$ cat config.mk
export PLATFORM = asap7
export DESIGN_NAME = mc_controller
export DESIGN_NICKNAME = d
export VERILOG_FILES = /design/src/rtl/mc_ctrl_pkg.sv /design/src/rtl/mc_alu_decoder.sv /design/src/rtl/mc_controller.sv
export SDC_FILE = /design/constraint.sdc
export NUM_CORES = 1
export LEC_CHECK = 0
export ABC_AREA = 1
export BUFFER_PORTS_ARGS = -buffer_cell BUFx4_ASAP7_75t_R
export CAP_MARGIN = 10
export CELL_PAD_IN_SITES_DETAIL_PLACEMENT = 1
export CELL_PAD_IN_SITES_GLOBAL_PLACEMENT = 2
export CORE_MARGIN = 1.2
export CORE_UTILIZATION = 29
export CORNER = TC
export DETAILED_ROUTE_END_ITERATION = 8
export PLACE_DENSITY = 0.82
export SLEW_MARGIN = 30
export SYNTH_ARGS = -nofsm -noshare
export SYNTH_HDL_FRONTEND = slang
export SYNTH_SLANG_ARGS = --single-unit
$ cat constraint.sdc
# times in ps, capacitances in fF
create_clock -name clk -period 257 [get_ports clk]
set_input_delay 25.7 -clock clk [delete_from_list [all_inputs] [get_ports clk]]
set_output_delay 25.7 -clock clk [all_outputs]
set_load 2 [all_outputs]
$ cat src/rtl/mc_ctrl_pkg.sv
// Shared encodings for the multicycle controller: opcodes, functs, FSM states,
// ALU operation codes and mux select values.
package mc_ctrl_pkg;

  typedef enum logic [3:0] {
    ST_IF      = 4'd0,
    ST_ID      = 4'd1,
    ST_JMP     = 4'd2,
    ST_JAL     = 4'd3,
    ST_JR      = 4'd4,
    ST_BR      = 4'd5,
    ST_EX_R    = 4'd6,
    ST_EX_I    = 4'd7,
    ST_WB_R    = 4'd8,
    ST_WB_I    = 4'd9,
    ST_MEM_ADR = 4'd10,
    ST_MEM_RD  = 4'd11,
    ST_MEM_WR  = 4'd12,
    ST_WB_LW   = 4'd13,
    ST_TRAP    = 4'd14
  } state_e;

  localparam logic [5:0] OP_RTYPE = 6'b000000;
  localparam logic [5:0] OP_J     = 6'b000010;
  localparam logic [5:0] OP_JAL   = 6'b000011;
  localparam logic [5:0] OP_BEQ   = 6'b000100;
  localparam logic [5:0] OP_BNE   = 6'b000101;
  localparam logic [5:0] OP_ADDI  = 6'b001000;
  localparam logic [5:0] OP_SLTI  = 6'b001010;
  localparam logic [5:0] OP_ANDI  = 6'b001100;
  localparam logic [5:0] OP_ORI   = 6'b001101;
  localparam logic [5:0] OP_LW    = 6'b100011;
  localparam logic [5:0] OP_SW    = 6'b101011;

  localparam logic [5:0] FN_JR  = 6'b001000;
  localparam logic [5:0] FN_ADD = 6'b100000;
  localparam logic [5:0] FN_SUB = 6'b100010;
  localparam logic [5:0] FN_AND = 6'b100100;
  localparam logic [5:0] FN_OR  = 6'b100101;
  localparam logic [5:0] FN_SLT = 6'b101010;

  localparam logic [2:0] ALU_AND = 3'b000;
  localparam logic [2:0] ALU_OR  = 3'b001;
  localparam logic [2:0] ALU_ADD = 3'b010;
  localparam logic [2:0] ALU_SUB = 3'b110;
  localparam logic [2:0] ALU_SLT = 3'b111;

  localparam logic [1:0] SRCB_REG  = 2'b00;
  localparam logic [1:0] SRCB_FOUR = 2'b01;
  localparam logic [1:0] SRCB_IMM  = 2'b10;
  localparam logic [1:0] SRCB_BOFF = 2'b11;

  localparam logic [1:0] PC_ALU  = 2'b00;
  localparam logic [1:0] PC_JUMP = 2'b01;
  localparam logic [1:0] PC_BR   = 2'b10;
  localparam logic [1:0] PC_REG  = 2'b11;

  // Where an undecodable instruction goes: trap state, or quietly back to fetch.
  function automatic state_e illegal_dest(input logic trap_en);
    if (trap_en) begin
      return ST_TRAP;
    end else begin
      return ST_IF;
    end
  endfunction

  // State following ID for a given opcode/funct pair.
  function automatic state_e id_next(input logic [5:0] opcode, input logic [5:0] funct,
                                     input logic trap_en);
    state_e nxt;
    case (opcode)
      OP_RTYPE: begin
        if (funct == FN_JR) begin
          nxt = ST_JR;
        end else begin
          nxt = ST_EX_R;
        end
      end
      OP_J:                                     nxt = ST_JMP;
      OP_JAL:                                   nxt = ST_JAL;
      OP_BEQ, OP_BNE:                           nxt = ST_BR;
      OP_ADDI, OP_ANDI, OP_ORI, OP_SLTI:        nxt = ST_EX_I;
      OP_LW, OP_SW:                             nxt = ST_MEM_ADR;
      default:                                  nxt = illegal_dest(trap_en);
    endcase
    return nxt;
  endfunction

endpackage

$ cat src/rtl/mc_alu_decoder.sv
// Combinational ALU-control decode: R-type functs and I-type opcodes map to an
// ALU operation plus a flag saying the combination is supported.
module mc_alu_decoder
  import mc_ctrl_pkg::*;
(
  input  logic [5:0] opcode,
  input  logic [5:0] funct,
  output logic [2:0] alu_op,
  output logic       alu_valid
);

  // Decode funct for R-type, opcode otherwise.
  always_comb begin
    alu_op    = ALU_ADD;
    alu_valid = 1'b0;
    if (opcode == OP_RTYPE) begin
      case (funct)
        FN_ADD:  begin alu_op = ALU_ADD; alu_valid = 1'b1; end
        FN_SUB:  begin alu_op = ALU_SUB; alu_valid = 1'b1; end
        FN_AND:  begin alu_op = ALU_AND; alu_valid = 1'b1; end
        FN_OR:   begin alu_op = ALU_OR;  alu_valid = 1'b1; end
        FN_SLT:  begin alu_op = ALU_SLT; alu_valid = 1'b1; end
        default: begin alu_op = ALU_ADD; alu_valid = 1'b0; end
      endcase
    end else begin
      case (opcode)
        OP_ADDI: begin alu_op = ALU_ADD; alu_valid = 1'b1; end
        OP_ANDI: begin alu_op = ALU_AND; alu_valid = 1'b1; end
        OP_ORI:  begin alu_op = ALU_OR;  alu_valid = 1'b1; end
        OP_SLTI: begin alu_op = ALU_SLT; alu_valid = 1'b1; end
        default: begin alu_op = ALU_ADD; alu_valid = 1'b0; end
      endcase
    end
  end

endmodule

$ cat src/rtl/mc_controller.sv
// Multicycle MIPS-style control FSM. Outputs are decoded from the registered
// state, with mem_ready/zeroflag qualifying the strobes that depend on them.
module mc_controller
  import mc_ctrl_pkg::*;
#(
  parameter int ALUOP_W = 3,
  parameter int MEM_HS  = 1,
  parameter int TRAP_EN = 1
) (
  input  logic               clk,
  input  logic               rst,
  input  logic [31:0]        instruction,
  input  logic               zeroflag,
  input  logic               mem_ready,
  output logic               PCWrite,
  output logic               PCWriteCond,
  output logic               IorD,
  output logic               MemWrite,
  output logic               MemRead,
  output logic               IRWrite,
  output logic               RegDst,
  output logic               WriteRegSel,
  output logic               MemtoReg,
  output logic               WriteDataSel,
  output logic               RegWrite,
  output logic               ALUSrcA,
  output logic [1:0]         ALUSrcB,
  output logic [1:0]         PCSrc,
  output logic [ALUOP_W-1:0] ALUoperation,
  output logic               illegal,
  output logic [3:0]         state
);

  state_e      state_q, state_d;
  logic [5:0]  opcode_s, funct_s;
  logic        mem_rdy_s;
  logic        trap_en_s;
  logic [2:0]  dec_op_s, alu_op_s;
  logic        dec_valid_s;
  logic        unused_ir_s;

  assign opcode_s  = instruction[31:26];
  assign funct_s   = instruction[5:0];
  assign mem_rdy_s = (MEM_HS != 0) ? mem_ready : 1'b1;
  assign trap_en_s = (TRAP_EN != 0);
  // Register/immediate fields are consumed by the datapath only.
  assign unused_ir_s = ^instruction[25:6];

  mc_alu_decoder u_alu_dec (
    .opcode    (opcode_s),
    .funct     (funct_s),
    .alu_op    (dec_op_s),
    .alu_valid (dec_valid_s)
  );

  // State register; reset lands in fetch and abandons any access in flight.
  always_ff @(posedge clk or negedge rst) begin
    if (!rst) begin
      state_q <= ST_IF;
    end else begin
      state_q <= state_d;
    end
  end

  // Next-state and output decode, every strobe defaulting low.
  always_comb begin
    state_d      = state_q;
    PCWrite      = 1'b0;
    PCWriteCond  = 1'b0;
    IorD         = 1'b0;
    MemWrite     = 1'b0;
    MemRead      = 1'b0;
    IRWrite      = 1'b0;
    RegDst       = 1'b0;
    WriteRegSel  = 1'b0;
    MemtoReg     = 1'b0;
    WriteDataSel = 1'b0;
    RegWrite     = 1'b0;
    ALUSrcA      = 1'b0;
    ALUSrcB      = SRCB_REG;
    PCSrc        = PC_ALU;
    alu_op_s     = ALU_AND;
    illegal      = 1'b0;
    case (state_q)
      ST_IF: begin
        MemRead  = 1'b1;
        ALUSrcB  = SRCB_FOUR;
        alu_op_s = ALU_ADD;
        IRWrite  = mem_rdy_s;
        PCWrite  = mem_rdy_s;
        if (mem_rdy_s) begin
          state_d = ST_ID;
        end else begin
          state_d = ST_IF;
        end
      end
      ST_ID: begin
        ALUSrcB  = SRCB_BOFF;
        alu_op_s = ALU_ADD;
        state_d  = id_next(opcode_s, funct_s, trap_en_s);
      end
      ST_EX_R, ST_EX_I: begin
        ALUSrcA  = 1'b1;
        ALUSrcB  = (state_q == ST_EX_I) ? SRCB_IMM : SRCB_REG;
        alu_op_s = dec_op_s;
        if (!dec_valid_s) begin
          state_d = illegal_dest(trap_en_s);
        end else if (state_q == ST_EX_I) begin
          state_d = ST_WB_I;
        end else begin
          state_d = ST_WB_R;
        end
      end
      ST_WB_R: begin
        RegDst   = 1'b1;
        RegWrite = 1'b1;
        state_d  = ST_IF;
      end
      ST_WB_I: begin
        RegWrite = 1'b1;
        state_d  = ST_IF;
      end
      ST_BR: begin
        ALUSrcA  = 1'b1;
        alu_op_s = ALU_SUB;
        PCSrc    = PC_BR;
        if (opcode_s == OP_BNE) begin
          PCWrite = ~zeroflag;
        end else begin
          PCWrite = zeroflag;
        end
        state_d = ST_IF;
      end
      ST_JMP: begin
        PCSrc   = PC_JUMP;
        PCWrite = 1'b1;
        state_d = ST_IF;
      end
      ST_JR: begin
        PCSrc   = PC_REG;
        PCWrite = 1'b1;
        state_d = ST_IF;
      end
      ST_JAL: begin
        WriteRegSel  = 1'b1;
        WriteDataSel = 1'b1;
        RegWrite     = 1'b1;
        PCSrc        = PC_JUMP;
        PCWrite      = 1'b1;
        state_d      = ST_IF;
      end
      ST_MEM_ADR: begin
        ALUSrcA  = 1'b1;
        ALUSrcB  = SRCB_IMM;
        alu_op_s = ALU_ADD;
        if (opcode_s == OP_LW) begin
          state_d = ST_MEM_RD;
        end else if (opcode_s == OP_SW) begin
          state_d = ST_MEM_WR;
        end else begin
          state_d = illegal_dest(trap_en_s);
        end
      end
      ST_MEM_RD: begin
        IorD    = 1'b1;
        MemRead = 1'b1;
        if (mem_rdy_s) begin
          state_d = ST_WB_LW;
        end else begin
          state_d = ST_MEM_RD;
        end
      end
      ST_MEM_WR: begin
        IorD     = 1'b1;
        MemWrite = 1'b1;
        if (mem_rdy_s) begin
          state_d = ST_IF;
        end else begin
          state_d = ST_MEM_WR;
        end
      end
      ST_WB_LW: begin
        MemtoReg = 1'b1;
        RegWrite = 1'b1;
        state_d  = ST_IF;
      end
      ST_TRAP: begin
        illegal = 1'b1;
        state_d = ST_TRAP;
      end
      // Unused encoding: treat as a corrupted state.
      default: begin
        state_d = illegal_dest(trap_en_s);
      end
    endcase
  end

  assign ALUoperation = ALUOP_W'(alu_op_s);
  assign state        = state_q;

endmodule

## Word level (Yosys, flattened, before mapping)

Index checks and enable logic that the tools add are counted.

- Bitwise gates (word level): 1
- Reductions and logical operators: 15
- Mux-type cells: 32
- Equality and inequality tests: 30

Operator list:

| operator | count |
|---|---|
| $eq A6 B6 Y1 const B | 7 |
| $eq A6 B4 Y1 const B | 5 |
| $eq A4 B4 Y1 const B | 7 |
| $pmux W4 S7 | 1 |
| $pmux W4 S6 | 1 |
| $pmux W3 S3 | 2 |
| $eq A4 B3 Y1 const B | 4 |
| $mux W1 | 16 |
| $eq A6 B2 Y1 const B | 2 |
| $eq A6 B3 Y1 const B | 2 |
| $mux W3 | 4 |
| $pmux W3 S4 | 1 |
| $reduce_or A2 Y1 | 6 |
| $reduce_or A4 Y1 | 3 |
| $eq A4 B2 Y1 const B | 2 |
| $pmux W2 S4 | 1 |
| $reduce_or A7 Y1 | 1 |
| $logic_not A6 Y1 | 1 |
| $mux W2 | 3 |
| $pmux W2 S3 | 1 |
| $reduce_or A3 Y1 | 2 |
| $reduce_or A5 Y1 | 1 |
| $eq A4 B1 Y1 const B | 1 |
| $logic_not A4 Y1 | 1 |
| 3 further kinds | 3 |

- Register bits: 4
- Word-level logic and storage cells: 79
- Input port bits: 36
- Output and inout bits: 24

## Depth between registers and ports, before layout

Gate-level depths: netlist (run 1).

- Depth after elaboration: 6
- Gate-level depth with buffers: 9
- Mapped depth without buffers: 8

## By module

A second synthesis (run 1) with hierarchy kept.

- Cells, all modules: 162
- Area total of the unflattened synthesis: 17.686 um2

Modules (own cells, without submodules):

| module | cells an instance | times used | area each (um2) | sequential area each (um2) |
|---|---|---|---|---|
| mc_controller | 118 | 1 | 13.180 | 1.516 |
| mc_alu_decoder | 44 | 1 | 4.505 | 0.000 |

## Least setup slack after synthesis (run 1)

No wires, ideal clock.

- Kind: register to output
- Start: reg state_q[2] (netlist: state[2])
- End: out ALUoperation[1]
- Data required time: 231.3 ps
- Path buffers: 0
- Data arrival time: 213.4 ps
- Slack: 17.9 ps
- Cell stages (with the launch flop): 7
- Cell sequence: DFFASRHQNx1 -> INVx4 -> NAND2x2 -> NOR2x1 -> INVx1 -> AO21x1 -> OAI21x1

- Cells in the longest elaborated chain, start to end: 3
- Elaborated cells on any way between the ends: 9
- Classes of those cells: eq/ne (5); mux (1); reduce/logical (3)

Ends and longest elaborated chain:

| item | RTL line | text |
|---|---|---|
| start: declaration | mc_controller.sv:34 | `state_e state_q, state_d;` |
| start signal: assignment | mc_controller.sv:61 | `state_q <= state_d;` |
| $eq A4 B4 Y1, or another cell as far along | mc_controller.sv:84 | `case (state_q)` |
| $reduce_or A3 Y1 (no line) / $reduce_or A2 Y1 (equally long branches) | n/a |  |
| $pmux W3 S3 (*) | mc_controller.sv:84 |  |
| end: declaration | mc_controller.sv:29 | `output logic [ALUOP_W-1:0] ALUoperation,` |

Every way passes the cells marked *; elsewhere a longest branch is shown, timed or not.

## Worst setup path after layout (run 1)

- Start: reg state_q[3] (netlist: state[3])
- End: out ALUSrcB[1]

- Cells in the longest elaborated chain, start to end: 3
- Elaborated cells on any way between the ends: 8
- Classes of those cells: eq/ne (4); mux (2); reduce/logical (2)

Ends and longest elaborated chain:

| item | RTL line | text |
|---|---|---|
| $eq A4 B3 Y1, on equally long branches | mc_controller.sv:84, mc_controller.sv:104 |  |
| $mux W2 / $reduce_or A2 Y1 (equally long branches) | n/a |  |
| $pmux W2 S4 (*) | mc_controller.sv:84 |  |
| end: declaration | mc_controller.sv:27 | `output logic [1:0] ALUSrcB,` |

Marked as above.

==> implementation parameters, run 1 <==
Parameter                              Value

Synth
  Sequential element share of the synthesized area    under 10%
  Synth Instances    between 150 and 200
  Average cell area after synthesis    0.112 um^2
  Top cells by area in the synthesized netlist    NOR2x1 12%, NAND2x2 8.9%, DFFASRHQNx1 8.4%
  Post-Syn Area    around 18 um^2
  FFs w/ async S/R, synth    100%
  Flip-flop and latch count after synthesis    4
  Share of Yosys cell area claimed by the top area cell type    11.6%
  Synth Flop Type    DFFASRHQNx1
  Library cell with the largest summed area after synthesis    NOR2x1
  Number of library cell types mapped by synthesis    34
  Yosys warns    1

Global route
  Global-route usage over all layers    4.55%
  Total congestion overflow after global routing    0
  Largest net degree at the start of global routing    8
  Global-route wire length before repair    about 660 um
  Number of global-route vias before repair    approximately 1500

Cells and area
  Ant. Diodes    0
  Layout overhead on the synthesized area    38.5%
  Total area of sequential cells    1.52 um^2
  Fraction of final layout cells sized beyond drive strength 1    roughly 50%
  Post-layout instance count excluding filler cells    approximately 270
  Final instance area    ~25 um^2
  Post-layout net count    between 200 and 300
  Flip-flop count of the largest register after layout    4
  Fill cell total of the finished layout    approximately 420
  Area of combinational cells with multiple inputs    13.6 um^2

Power and ir drop
  Leakage power of the design    ~25 nW
  Sequential fraction of design power    9.0%
  Combinational group share of total power    a little under nine tenths
  Worst vdd rail ir drop    roughly 2400 uV
  Cell internal power dissipation    196 uW
  Net switching power    between 150 and 200 uW
  Pwr Total    365 uW
  Fraction of power spent switching nets    between 40% and 50%
  Clock network fraction of total power    under 10%
  Power per standard cell area    around 15000 nW/um^2

Timing
  Final number of setup-violating endpoints    7
  Transition time of the tightest slew-check pin    around 57 ps
  Clock tree skew after final layout    1.38 ps
  RSZ-0062 raised after global routing    true
  Number of pins with negative max-slew slack in the final report    0
  Fin crit period    ~270 ps
  Worst slew margin relative to its limit    between 80 and 90%
  Fmax    around 3700 MHz
  Number of hold violations in the final report    0
  Worst path setup slack after routing    -15.2 ps
  Final period utilization    106%
  Worst slack on hold paths    around 4.3 ps

Drt
  Final WL    between 300 and 400 um
  Initial drt markers    12
  1st-pass router iterations    2
  Routed wirelength normalized by instance count    1.44 um
  Post-route antenna net violation count    0
  DRC Markers    0
  Via density per instance    between 5 and 6
  Via Count    ~1400

Floorplan
  FP Rows    28
  Effective utilization at floorplan    30.5%
  Number of top-level design ports    60
  Core region area    a little under 60 um^2
  Die width    approximately 10 um
  Full die area    between 100 and 150 um^2
  Die outline height    10.3 um

Placement
  Post-Place Cell Area    roughly 23 um^2
  # placed instances    259
  Port buffer count    38
  Detail Placement HPWL    345 um
  Setup slack after placement    12.7 ps
  Final weighted congestion in routability-driven placement    between 0.5 and 0.6

Clock tree
  CTS clk-pin slew, worst paths    ~9.4 ps
  Max H-tree Level    1
  Clock Sink Count    4
  TritonCTS clock tree    done
  Maximum number of buffers from clock root to sink    2
  Clock insertion delay at the later pin of the skew report    33 ps
  Number of clock buffers inserted by TritonCTS    3
  Root Buffer Master    BUFx2

Run status
  Violations in the final reports    setup timing
  Result of the run    finished, violations left

Critical path
  Required time of the critical path    between 200 and 250 ps
  Kind of critical path    flip-flop to primary output
  CP Capture Type    primary output
  Arrival time at the worst endpoint    approximately 250 ps
  Type of element launching the critical path    flip-flop
  Number of cells on the worst reg-to-reg path    9
  Largest fanout of any net on the critical path    6

Worst hold path
  Hold crit path type    input pin to asynchronous set/reset pin

Run
  Max-cap violation count    0
## routing by layer
metal  global-route usage [%]  vias up  wire [um]  share of wire [%]
M1                          -      606          -                  -
M2                       9.71      733        165                 42
M3                       9.27       64        185                 47
M4                       1.19       18         26                6.6
M5                       1.81        0         17                4.3
M6                          0        0          0                  0
M7                          0        -          0                  0
## worst max-delay path, stage by stage (launching register included)
cell	delay [ps]
DFFASRHQNx1	58
BUFx6f	28
AND2x4	27
BUFx3	20
AND3x4	25
OR3x1	31
BUFx4f	21
## kinds of logic (layout without fill, tap and decap cells)
family,count (synthesis),count (layout),share of synthesized area (%)
AND/OR/NAND/NOR,88,88,55.5
AO/OA/AOI/OAI,30,30,18.4
buffers and inverters,36,90,16.2
other,2,5,0.485
flip-flops,4,4,8.41
XOR/XNOR,1,1,0.970
## power by group through the flow
stage | logic, mW | registers [mW] | clock network, mW
3_3_place_gp | 0.284 | 0.0332 | 0
3_5_place_dp | 0.284 | 0.0335 | 0
2_1_floorplan | 0.189 | 0.0384 | 0
6_report | 0.314 | 0.0330 | 0.0182
4_1_cts | 0.308 | 0.0332 | 0.0181
5_1_grt | 0.329 | 0.0335 | 0.0190
## synthesized netlist by cell type (all sizes together) (4+ instances only)
library cell,number
NOR2,33
INV,29
NAND2,26
AO21,10
AND2,9
AOI21,9
AND3,8
BUF,7
OAI21,7
NAND3,6
DFFASRHQN,4
OR3,4
## placed cells by master, fill, tap and decap left out, types with 2 or more instances in the layout
cell and n:
OAI21x1 7, AOI21x1 9, DFFASRHQNx1 4, BUFx6f 5
AND3x4 2, NOR2x1 23, NAND3x2 2, NOR2x2 10
NAND3x1 4, AO21x1 10, INVx2 7, AND2x4 3
TIEHIx1 4, BUFx4 31, INVx1 16, BUFx3 14
INVx4 2, OR3x1 4, BUFx2 4, AND2x2 6
NAND2x2 11, NAND2x1 15, BUFx4f 7, AND3x1 6
## cell type report
cell class                 count  share of cell area [%]
multi-input combinational    119                    54.5
timing repair buffer          58                    24.1
inverter                      29                    7.06
tap                           56                    6.54
sequential                     4                    6.07
clock buffer                   3                   0.876
tie                            5                   0.876
## path summary, 6_finish.rpt
check	start	slack [ps]	end
max reg2reg	state[2]$_DFF_PN0_	8	state[2]$_DFF_PN0_
min in group clk	mem_ready	40	state[3]$_DFF_PN0_
min reg2reg	state[1]$_DFF_PN0_	96	state[3]$_DFF_PN0_
min	rst	4	state[3]$_DFF_PN0_
max in group asynchronous	rst	238	state[2]$_DFF_PN0_
max	state[3]$_DFF_PN0_	-15	ALUSrcB[1]
## through the flow
stage / util (%) / TNS [ps]
floorplan: - / 0
global placement: 39.3 / 0
detailed placement: 39.3 / 0
CTS: 41.4 / -73.1
global route: 42.2 / -128
finish: 42.2 / -70.6
## what timing repair did
| action | 4_1_cts | 5_1_grt |
|---|---|---|
| hold buffers | 1 | 0 |
| endpoints found under the setup margin | 7 | 11 |
| endpoints found under the hold margin | 4 | 0 |
| gates resized for setup | 9 | 5 |
| gates cloned | 0 | 0 |
| pin swaps | 7 | 2 |
| setup buffers | 8 | 3 |
Power figures use the tool's default switching activity.
==> run 2: changes to the inputs <==
--- a/config.mk
+++ b/config.mk
@@ -15,6 +15,7 @@
 export CORNER = TC
 export DETAILED_ROUTE_END_ITERATION = 8
 export PLACE_DENSITY = 0.82
+export RECOVER_POWER = 100
 export SLEW_MARGIN = 30
 export SYNTH_ARGS = -nofsm -noshare
 export SYNTH_HDL_FRONTEND = slang
==> implementation parameters, run 2 (synthesized netlist as in run 1, its figures left out) <==
Parameter                              Value

Clock tree
  Number of clock buffers inserted by TritonCTS    3 (unchanged)
  Max H-tree Level    1 (unchanged)
  TritonCTS clock tree    done (unchanged)
  Maximum number of buffers from clock root to sink    2 (unchanged)
  Clock Sink Count    4 (unchanged)
  Root Buffer Master    BUFx2 (unchanged)
  Clock insertion delay at the later pin of the skew report    33 ps (about the same)
  CTS clk-pin slew, worst paths    9 ps (about the same)

Cells and area
  Most common library cell in the layout ignoring fill and taps    BUFx4 (unchanged)
  Total area of sequential cells    1.52 um^2 (unchanged)
  Layout overhead on the synthesized area    38.4% (was 38.5%)
  Fraction of final layout cells sized beyond drive strength 1    50.0% (unchanged)
  Ant. Diodes    0 (unchanged)
  Commonest cells after routing, fill and taps aside    31 x BUFx4, 23 x NOR2x1, 16 x INVx1, 15 x NAND2x1, 13 x BUFx3 (was 31 x BUFx4, 23 x NOR2x1, 16 x INVx1, 15 x NAND2x1, 14 x BUFx3)
  Flip-flop count of the largest register after layout    4 (unchanged)
  Fill cell total of the finished layout    419 (was 418)
  Fin util    42.2% (about the same)
  Area of combinational cells with multiple inputs    13.6 um^2 (unchanged)
  Post-layout net count    256 (unchanged)

Run status
  Result of the run    finished, violations left (unchanged)
  Violations in the final reports    setup timing (unchanged)

Floorplan
  FP Rows    28 (unchanged)
  Core region area    59.2 um^2 (unchanged)
  Effective utilization at floorplan    30.5% (unchanged)
  Die outline height    10.3 um (unchanged)
  Die width    10.3 um (unchanged)
  Number of top-level design ports    60 (unchanged)
  Full die area    106 um^2 (unchanged)

Timing
  Final number of setup-violating endpoints    7 (unchanged)
  Final period utilization    106% (about the same)
  Worst path setup slack after routing    -15.7 ps (was -15.2 ps)
  Fmax    3670 MHz (about the same)
  Number of hold violations in the final report    0 (unchanged)
  Clock tree skew after final layout    1.38 ps (unchanged)
  RSZ-0062 raised after global routing    true (unchanged)
  Fin crit period    273 ps (was 272 ps)
  Worst slew margin relative to its limit    81.7% (was 82.0%)
  Number of pins with negative max-slew slack in the final report    0 (unchanged)
  Transition time of the tightest slew-check pin    58.5 ps (was 57.5 ps)
  Setup TNS Final    -73.6 ps (was -70.6 ps)

Critical path
  Cell at the slowest stage of the critical path    DFFASRHQNx1 (unchanged)
  Setup slack on the worst flop-to-flop path    7 ps (was 8 ps)
  Largest fanout of any net on the critical path    3 (was 6)
  Beginning of the critical path    state[2]$_DFF_PN0_ (was state[3]$_DFF_PN0_)
  Type of element launching the critical path    flip-flop (unchanged)
  Required time of the critical path    231 ps (about the same)
  CP Capture Type    primary output (unchanged)
  RR Endpoint    state[2]$_DFF_PN0_ (unchanged)
  Startpoint of the worst-slack reg-to-reg timing path    state[2]$_DFF_PN0_ (unchanged)
  Number of cells on the worst reg-to-reg path    9 (unchanged)
  Kind of critical path    flip-flop to primary output (unchanged)
  Cell-by-cell trace of the critical path    BUFx3 -> NAND2x2 -> NOR2x2 -> BUFx6f -> OR3x1 -> BUFx4f (was BUFx6f -> AND2x4 -> BUFx3 -> AND3x4 -> OR3x1 -> BUFx4f)
  Arrival time at the worst endpoint    247 ps (was 246 ps)
  Worst stage delay on the critical path    77 ps (was 58 ps)
  Termination of the worst setup path    ALUSrcB[1] (unchanged)

Drt
  Via Count    1419 (was 1421)
  Initial drt markers    11 (was 12)
  Via density per instance    5.18 (was 5.19)
  1st-pass router iterations    2 (unchanged)
  DRC Markers    0 (unchanged)
  Post-route antenna net violation count    0 (unchanged)
  Routed wirelength normalized by instance count    1.45 um (was 1.44 um)
  Final WL    396 um (was 395 um)

Power and ir drop
  Clock network fraction of total power    5.0% (about the same)
  Sequential fraction of design power    9.1% (was 9.0%)
  Power per standard cell area    14600 nW/um^2 (about the same)
  Pwr Total    364 uW (was 365 uW)
  Leakage power of the design    24.5 nW (was 24.6 nW)
  Cell internal power dissipation    195 uW (was 196 uW)
  Net switching power    170 uW (about the same)
  Combinational group share of total power    85.9% (was 86.0%)
  Fraction of power spent switching nets    46.6% (was 46.4%)
  Worst vdd rail ir drop    2420 uV (about the same)

Global route
  Global-route usage over all layers    4.55% (unchanged)
  Total congestion overflow after global routing    0 (unchanged)
  Global-route wire length before repair    655 um (unchanged)
  Number of global-route vias before repair    1468 (unchanged)
  Largest net degree at the start of global routing    8 (unchanged)

Placement
  Port buffer count    38 (unchanged)
  Detail Placement HPWL    345 um (unchanged)
  Final weighted congestion in routability-driven placement    0.543 (unchanged)

Worst hold path
  Hold crit path type    input pin to asynchronous set/reset pin (unchanged)

Run
  Max-cap violation count    0 (unchanged)
[run 2: cell types whose count changed in the layout (fill, tap and decap cells not counted)]
| cell | previous run | this run |
|---|---|---|
| BUFx2 | 4 | 5 |
| BUFx3 | 14 | 13 |
[run 2: area by class of cell]
class	instances	share of cell area (%)
multi-input cells	119	54.6
repair buffers	58	24.0
inverters	29	7.07
well taps	56	6.54
flip-flops and latches	4	6.07
clock buffers	3	0.876
tie cells	5	0.876
[run 2: power groups by stage]
stage               clock network (mW)  logic [mW]  registers [mW]
floorplan                            0       0.189          0.0384
global placement                     0       0.284          0.0332
detailed placement                   0       0.284          0.0335
CTS                             0.0181       0.308          0.0332
global route                    0.0190       0.329          0.0334
finish                          0.0182       0.313          0.0331
[run 2: per-layer routing]
layer	GRT usage (%)	wire length, um	vias up
M4	1.19	26	18
M7	0	0	-
M1	-	-	606
M2	9.71	166	733
M6	0	0	0
M3	9.27	185	62
M5	1.81	17	0
[run 2: metrics by stage]
stage / setup WS, ps / std cells / hold slack, ps / area (um^2)
3_3_place_gp: 13.6 / 259 / 24.3 / 23.3
2_1_floorplan: 17.9 / 164 / 4.54 / 18.2
6_report: -15.7 / 274 / 4.34 / 25.0
5_1_grt: -23.1 / 274 / 4.35 / 25.0
4_1_cts: -13.4 / 271 / 3.59 / 24.5
3_5_place_dp: 12.7 / 259 / 24.4 / 23.3
[run 2: worst max-delay path, delay by kind of cell, from the launching register on]
| family | cells | cell delay, ps |
|---|---|---|
| DFF | 1 | 77 |
| and+or+nand+nor | 3 | 59 |
| buffers and inverters | 3 | 76 |
[run 2: worst min path at each step]
stage                     from                 end  slack, ps
after floorplan            rst  state[0]$_DFF_PN0_          5
after global placement     rst  state[1]$_DFF_PN0_         24
after detailed placement   rst  state[1]$_DFF_PN0_         24
after CTS                  rst  state[3]$_DFF_PN0_          4
after global routing       rst  state[3]$_DFF_PN0_          4
final                      rst  state[3]$_DFF_PN0_          4
[run 2: repair_timing]
| action | 4_1_cts | 5_1_grt |
|---|---|---|
| endpoints found under the setup margin | 7 | 11 |
| resized for setup | 9 | 5 |
| hold endpoints to repair | 4 | 0 |
| setup buffers | 8 | 3 |
| pin swaps | 7 | 2 |
| hold buffers | 1 | 0 |
==> run 3: changes to the inputs <==
==> constraint.sdc (replaced) <==
# times in ps, capacitances in fF
create_clock -name clk -period 257 [get_ports clk]
set_input_delay 51.4 -clock clk [delete_from_list [all_inputs] [get_ports clk]]
set_output_delay 51.4 -clock clk [all_outputs]
set_load 2 [all_outputs]
==> implementation parameters, run 3 (synthesized netlist as in run 1, its figures left out) <==
Parameter                              Value

Run status
  Result of the run    finished, violations left (unchanged)
  Violations in the final reports    setup timing (unchanged)

Timing
  Number of hold violations in the final report    0 (unchanged)
  Final number of setup-violating endpoints    14 (was 7)
  Clock tree skew after final layout    1.66 ps (was 1.38 ps)
  Transition time of the tightest slew-check pin    40.8 ps (was 58.5 ps)
  Number of pins with negative max-slew slack in the final report    0 (unchanged)
  Fmax    3380 MHz (was 3670 MHz)
  Fin crit period    296 ps (was 273 ps)
  Worst slew margin relative to its limit    87.2% (was 81.7%)
  Worst slack on hold paths    13.3 ps (was 4.34 ps)
  Final period utilization    115% (was 106%)
  Worst path setup slack after routing    -38.7 ps (was -15.7 ps)
  RSZ-0062 raised after global routing    true (unchanged)

Critical path
  Required time of the critical path    206 ps (was 231 ps)
  Kind of critical path    flip-flop to primary output (unchanged)
  CP Capture Type    primary output (unchanged)
  Largest fanout of any net on the critical path    3 (unchanged)
  Arrival time at the worst endpoint    244 ps (was 247 ps)
  Type of element launching the critical path    flip-flop (unchanged)

Global route
  Global-route wire length before repair    738 um (was 655 um)
  Total congestion overflow after global routing    0 (unchanged)
  Number of global-route vias before repair    1687 (was 1468)
  Largest net degree at the start of global routing    8 (unchanged)
  Global-route usage over all layers    5.13% (was 4.55%)

Floorplan
  Die outline height    10.3 um (unchanged)
  Full die area    106 um^2 (unchanged)
  Effective utilization at floorplan    30.5% (unchanged)
  Die width    10.3 um (unchanged)
  Number of top-level design ports    60 (unchanged)
  Core region area    59.2 um^2 (unchanged)
  FP Rows    28 (unchanged)

Clock tree
  Root Buffer Master    BUFx2 (unchanged)
  Maximum number of buffers from clock root to sink    2 (unchanged)
  Clock Sink Count    4 (unchanged)
  CTS clk-pin slew, worst paths    10 ps (was 9 ps)
  TritonCTS clock tree    done (unchanged)
  Max H-tree Level    1 (unchanged)
  # hold bufs at CTS    0 (was 1)
  Number of clock buffers inserted by TritonCTS    3 (unchanged)
  Clock insertion delay at the later pin of the skew report    34 ps (was 33 ps)

Power and ir drop
  Power per standard cell area    15100 nW/um^2 (was 14600 nW/um^2)
  Worst vdd rail ir drop    2870 uV (was 2420 uV)
  Leakage power of the design    32.5 nW (was 24.5 nW)

Placement
  Detail Placement HPWL    401 um (was 345 um)
  Final weighted congestion in routability-driven placement    0.537 (was 0.543)
  # placed instances    300 (was 259)
  Port buffer count    38 (unchanged)

Cells and area
  Fin util    49.9% (was 42.2%)
  Commonest cells after routing, fill and taps aside    48 x BUFx3, 21 x BUFx4, 20 x NOR2x1, 16 x BUFx6f (was 31 x BUFx4, 23 x NOR2x1, 16 x INVx1, 15 x NAND2x1, 13 x BUFx3)
  Flip-flop count of the largest register after layout    4 (unchanged)
  Fraction of final layout cells sized beyond drive strength 1    59.3% (was 50.0%)
  Layout overhead on the synthesized area    63.6% (was 38.4%)
  Post-layout net count    296 (was 256)
  Ant. Diodes    0 (unchanged)
  Post-layout instance count excluding filler cells    314 (was 274)
  Most common library cell in the layout ignoring fill and taps    BUFx3 (was BUFx4)

Worst hold path
  Hold crit path type    input pin to asynchronous set/reset pin (unchanged)

Drt
  Initial drt markers    11 (unchanged)
  Routed wirelength normalized by instance count    1.43 um (was 1.45 um)
  Via Count    1578 (was 1419)
  1st-pass router iterations    2 (unchanged)
  Final WL    450 um (was 396 um)
  Via density per instance    5.03 (was 5.18)
  DRC Markers    0 (unchanged)
  Post-route antenna net violation count    0 (unchanged)

Run
  Max-cap violation count    0 (unchanged)
-- run 3: layout make-up --
type | instances | area [um^2]
clock buffers | 3 | 0.219
tie cells | 5 | 0.219
inverters | 29 | 1.76
multi-input cells | 119 | 14.0
well taps | 56 | 1.63
repair buffers | 98 | 10.2
flip-flops and latches | 4 | 1.52
fillers | 455 | 29.7
-- run 3: repair_timing --
item / in CTS / in global routing
setup buffers: 10 / 6
endpoints found under the setup margin: 14 / 21
gates resized for setup: 32 / 13
pin swaps: 16 / 9
-- run 3: worst paths after layout --
kind	slack [ps]	cells past startpoint	end	startpoint
max in group asynchronous	229	1	state[3]$_DFF_PN0_	rst
hold / removal	13	1	state[0]$_DFF_PN0_	rst
setup reg to reg	3	11	state[2]$_DFF_PN0_	state[2]$_DFF_PN0_
setup / recovery	-39	8	ALUoperation[1]	state[2]$_DFF_PN0_
min in group clk	66	4	state[3]$_DFF_PN0_	mem_ready
hold reg to reg	100	4	state[3]$_DFF_PN0_	state[1]$_DFF_PN0_
-- run 3: power breakdown --
group | internal (mW) | total, mW | switching, mW | leakage, nW
sequential | 0.0255 | 0.0305 | 0.00492 | 0.634
combinational | 0.215 | 0.396 | 0.181 | 31.6
clock | 0.0117 | 0.0186 | 0.00683 | 0.205
total | 0.253 | 0.445 | 0.192 | 32.5
-- run 3: per-layer routing --
layer / vias up / routed length, um / global-route usage (%)
M3: 60 / 246 / 11.7
M7: - / 0 / 0
M4: 19 / 22 / 0.967
M5: 0 / 17 / 1.46
M2: 813 / 163 / 10.4
M6: 0 / 0 / 0
M1: 686 / - / -
-- run 3: metrics by stage --
| stage | setup TNS, ps | setup WS, ps | power, mW | instance area, um^2 |
|---|---|---|---|---|
| after floorplan | -1.67 | -1.67 | 0.229 | 18.2 |
| after global placement | -63.5 | -13.3 | 0.361 | 27.0 |
| after detailed placement | -69.7 | -16.8 | 0.364 | 27.0 |
| after CTS | -383 | -40.8 | 0.434 | 29.0 |
| after global routing | -451 | -46.5 | 0.464 | 29.5 |
| final | -334 | -38.7 | 0.445 | 29.5 |
-- run 3: critical path: stages (launching register included) --
cell and delay (ps):
DFFASRHQNx1 60, BUFx3 28, INVx4 9, NAND2x2 14
NOR2x2 14, NAND2x1 13, OA211x2 39, OAI21x1 10
BUFx4f 20
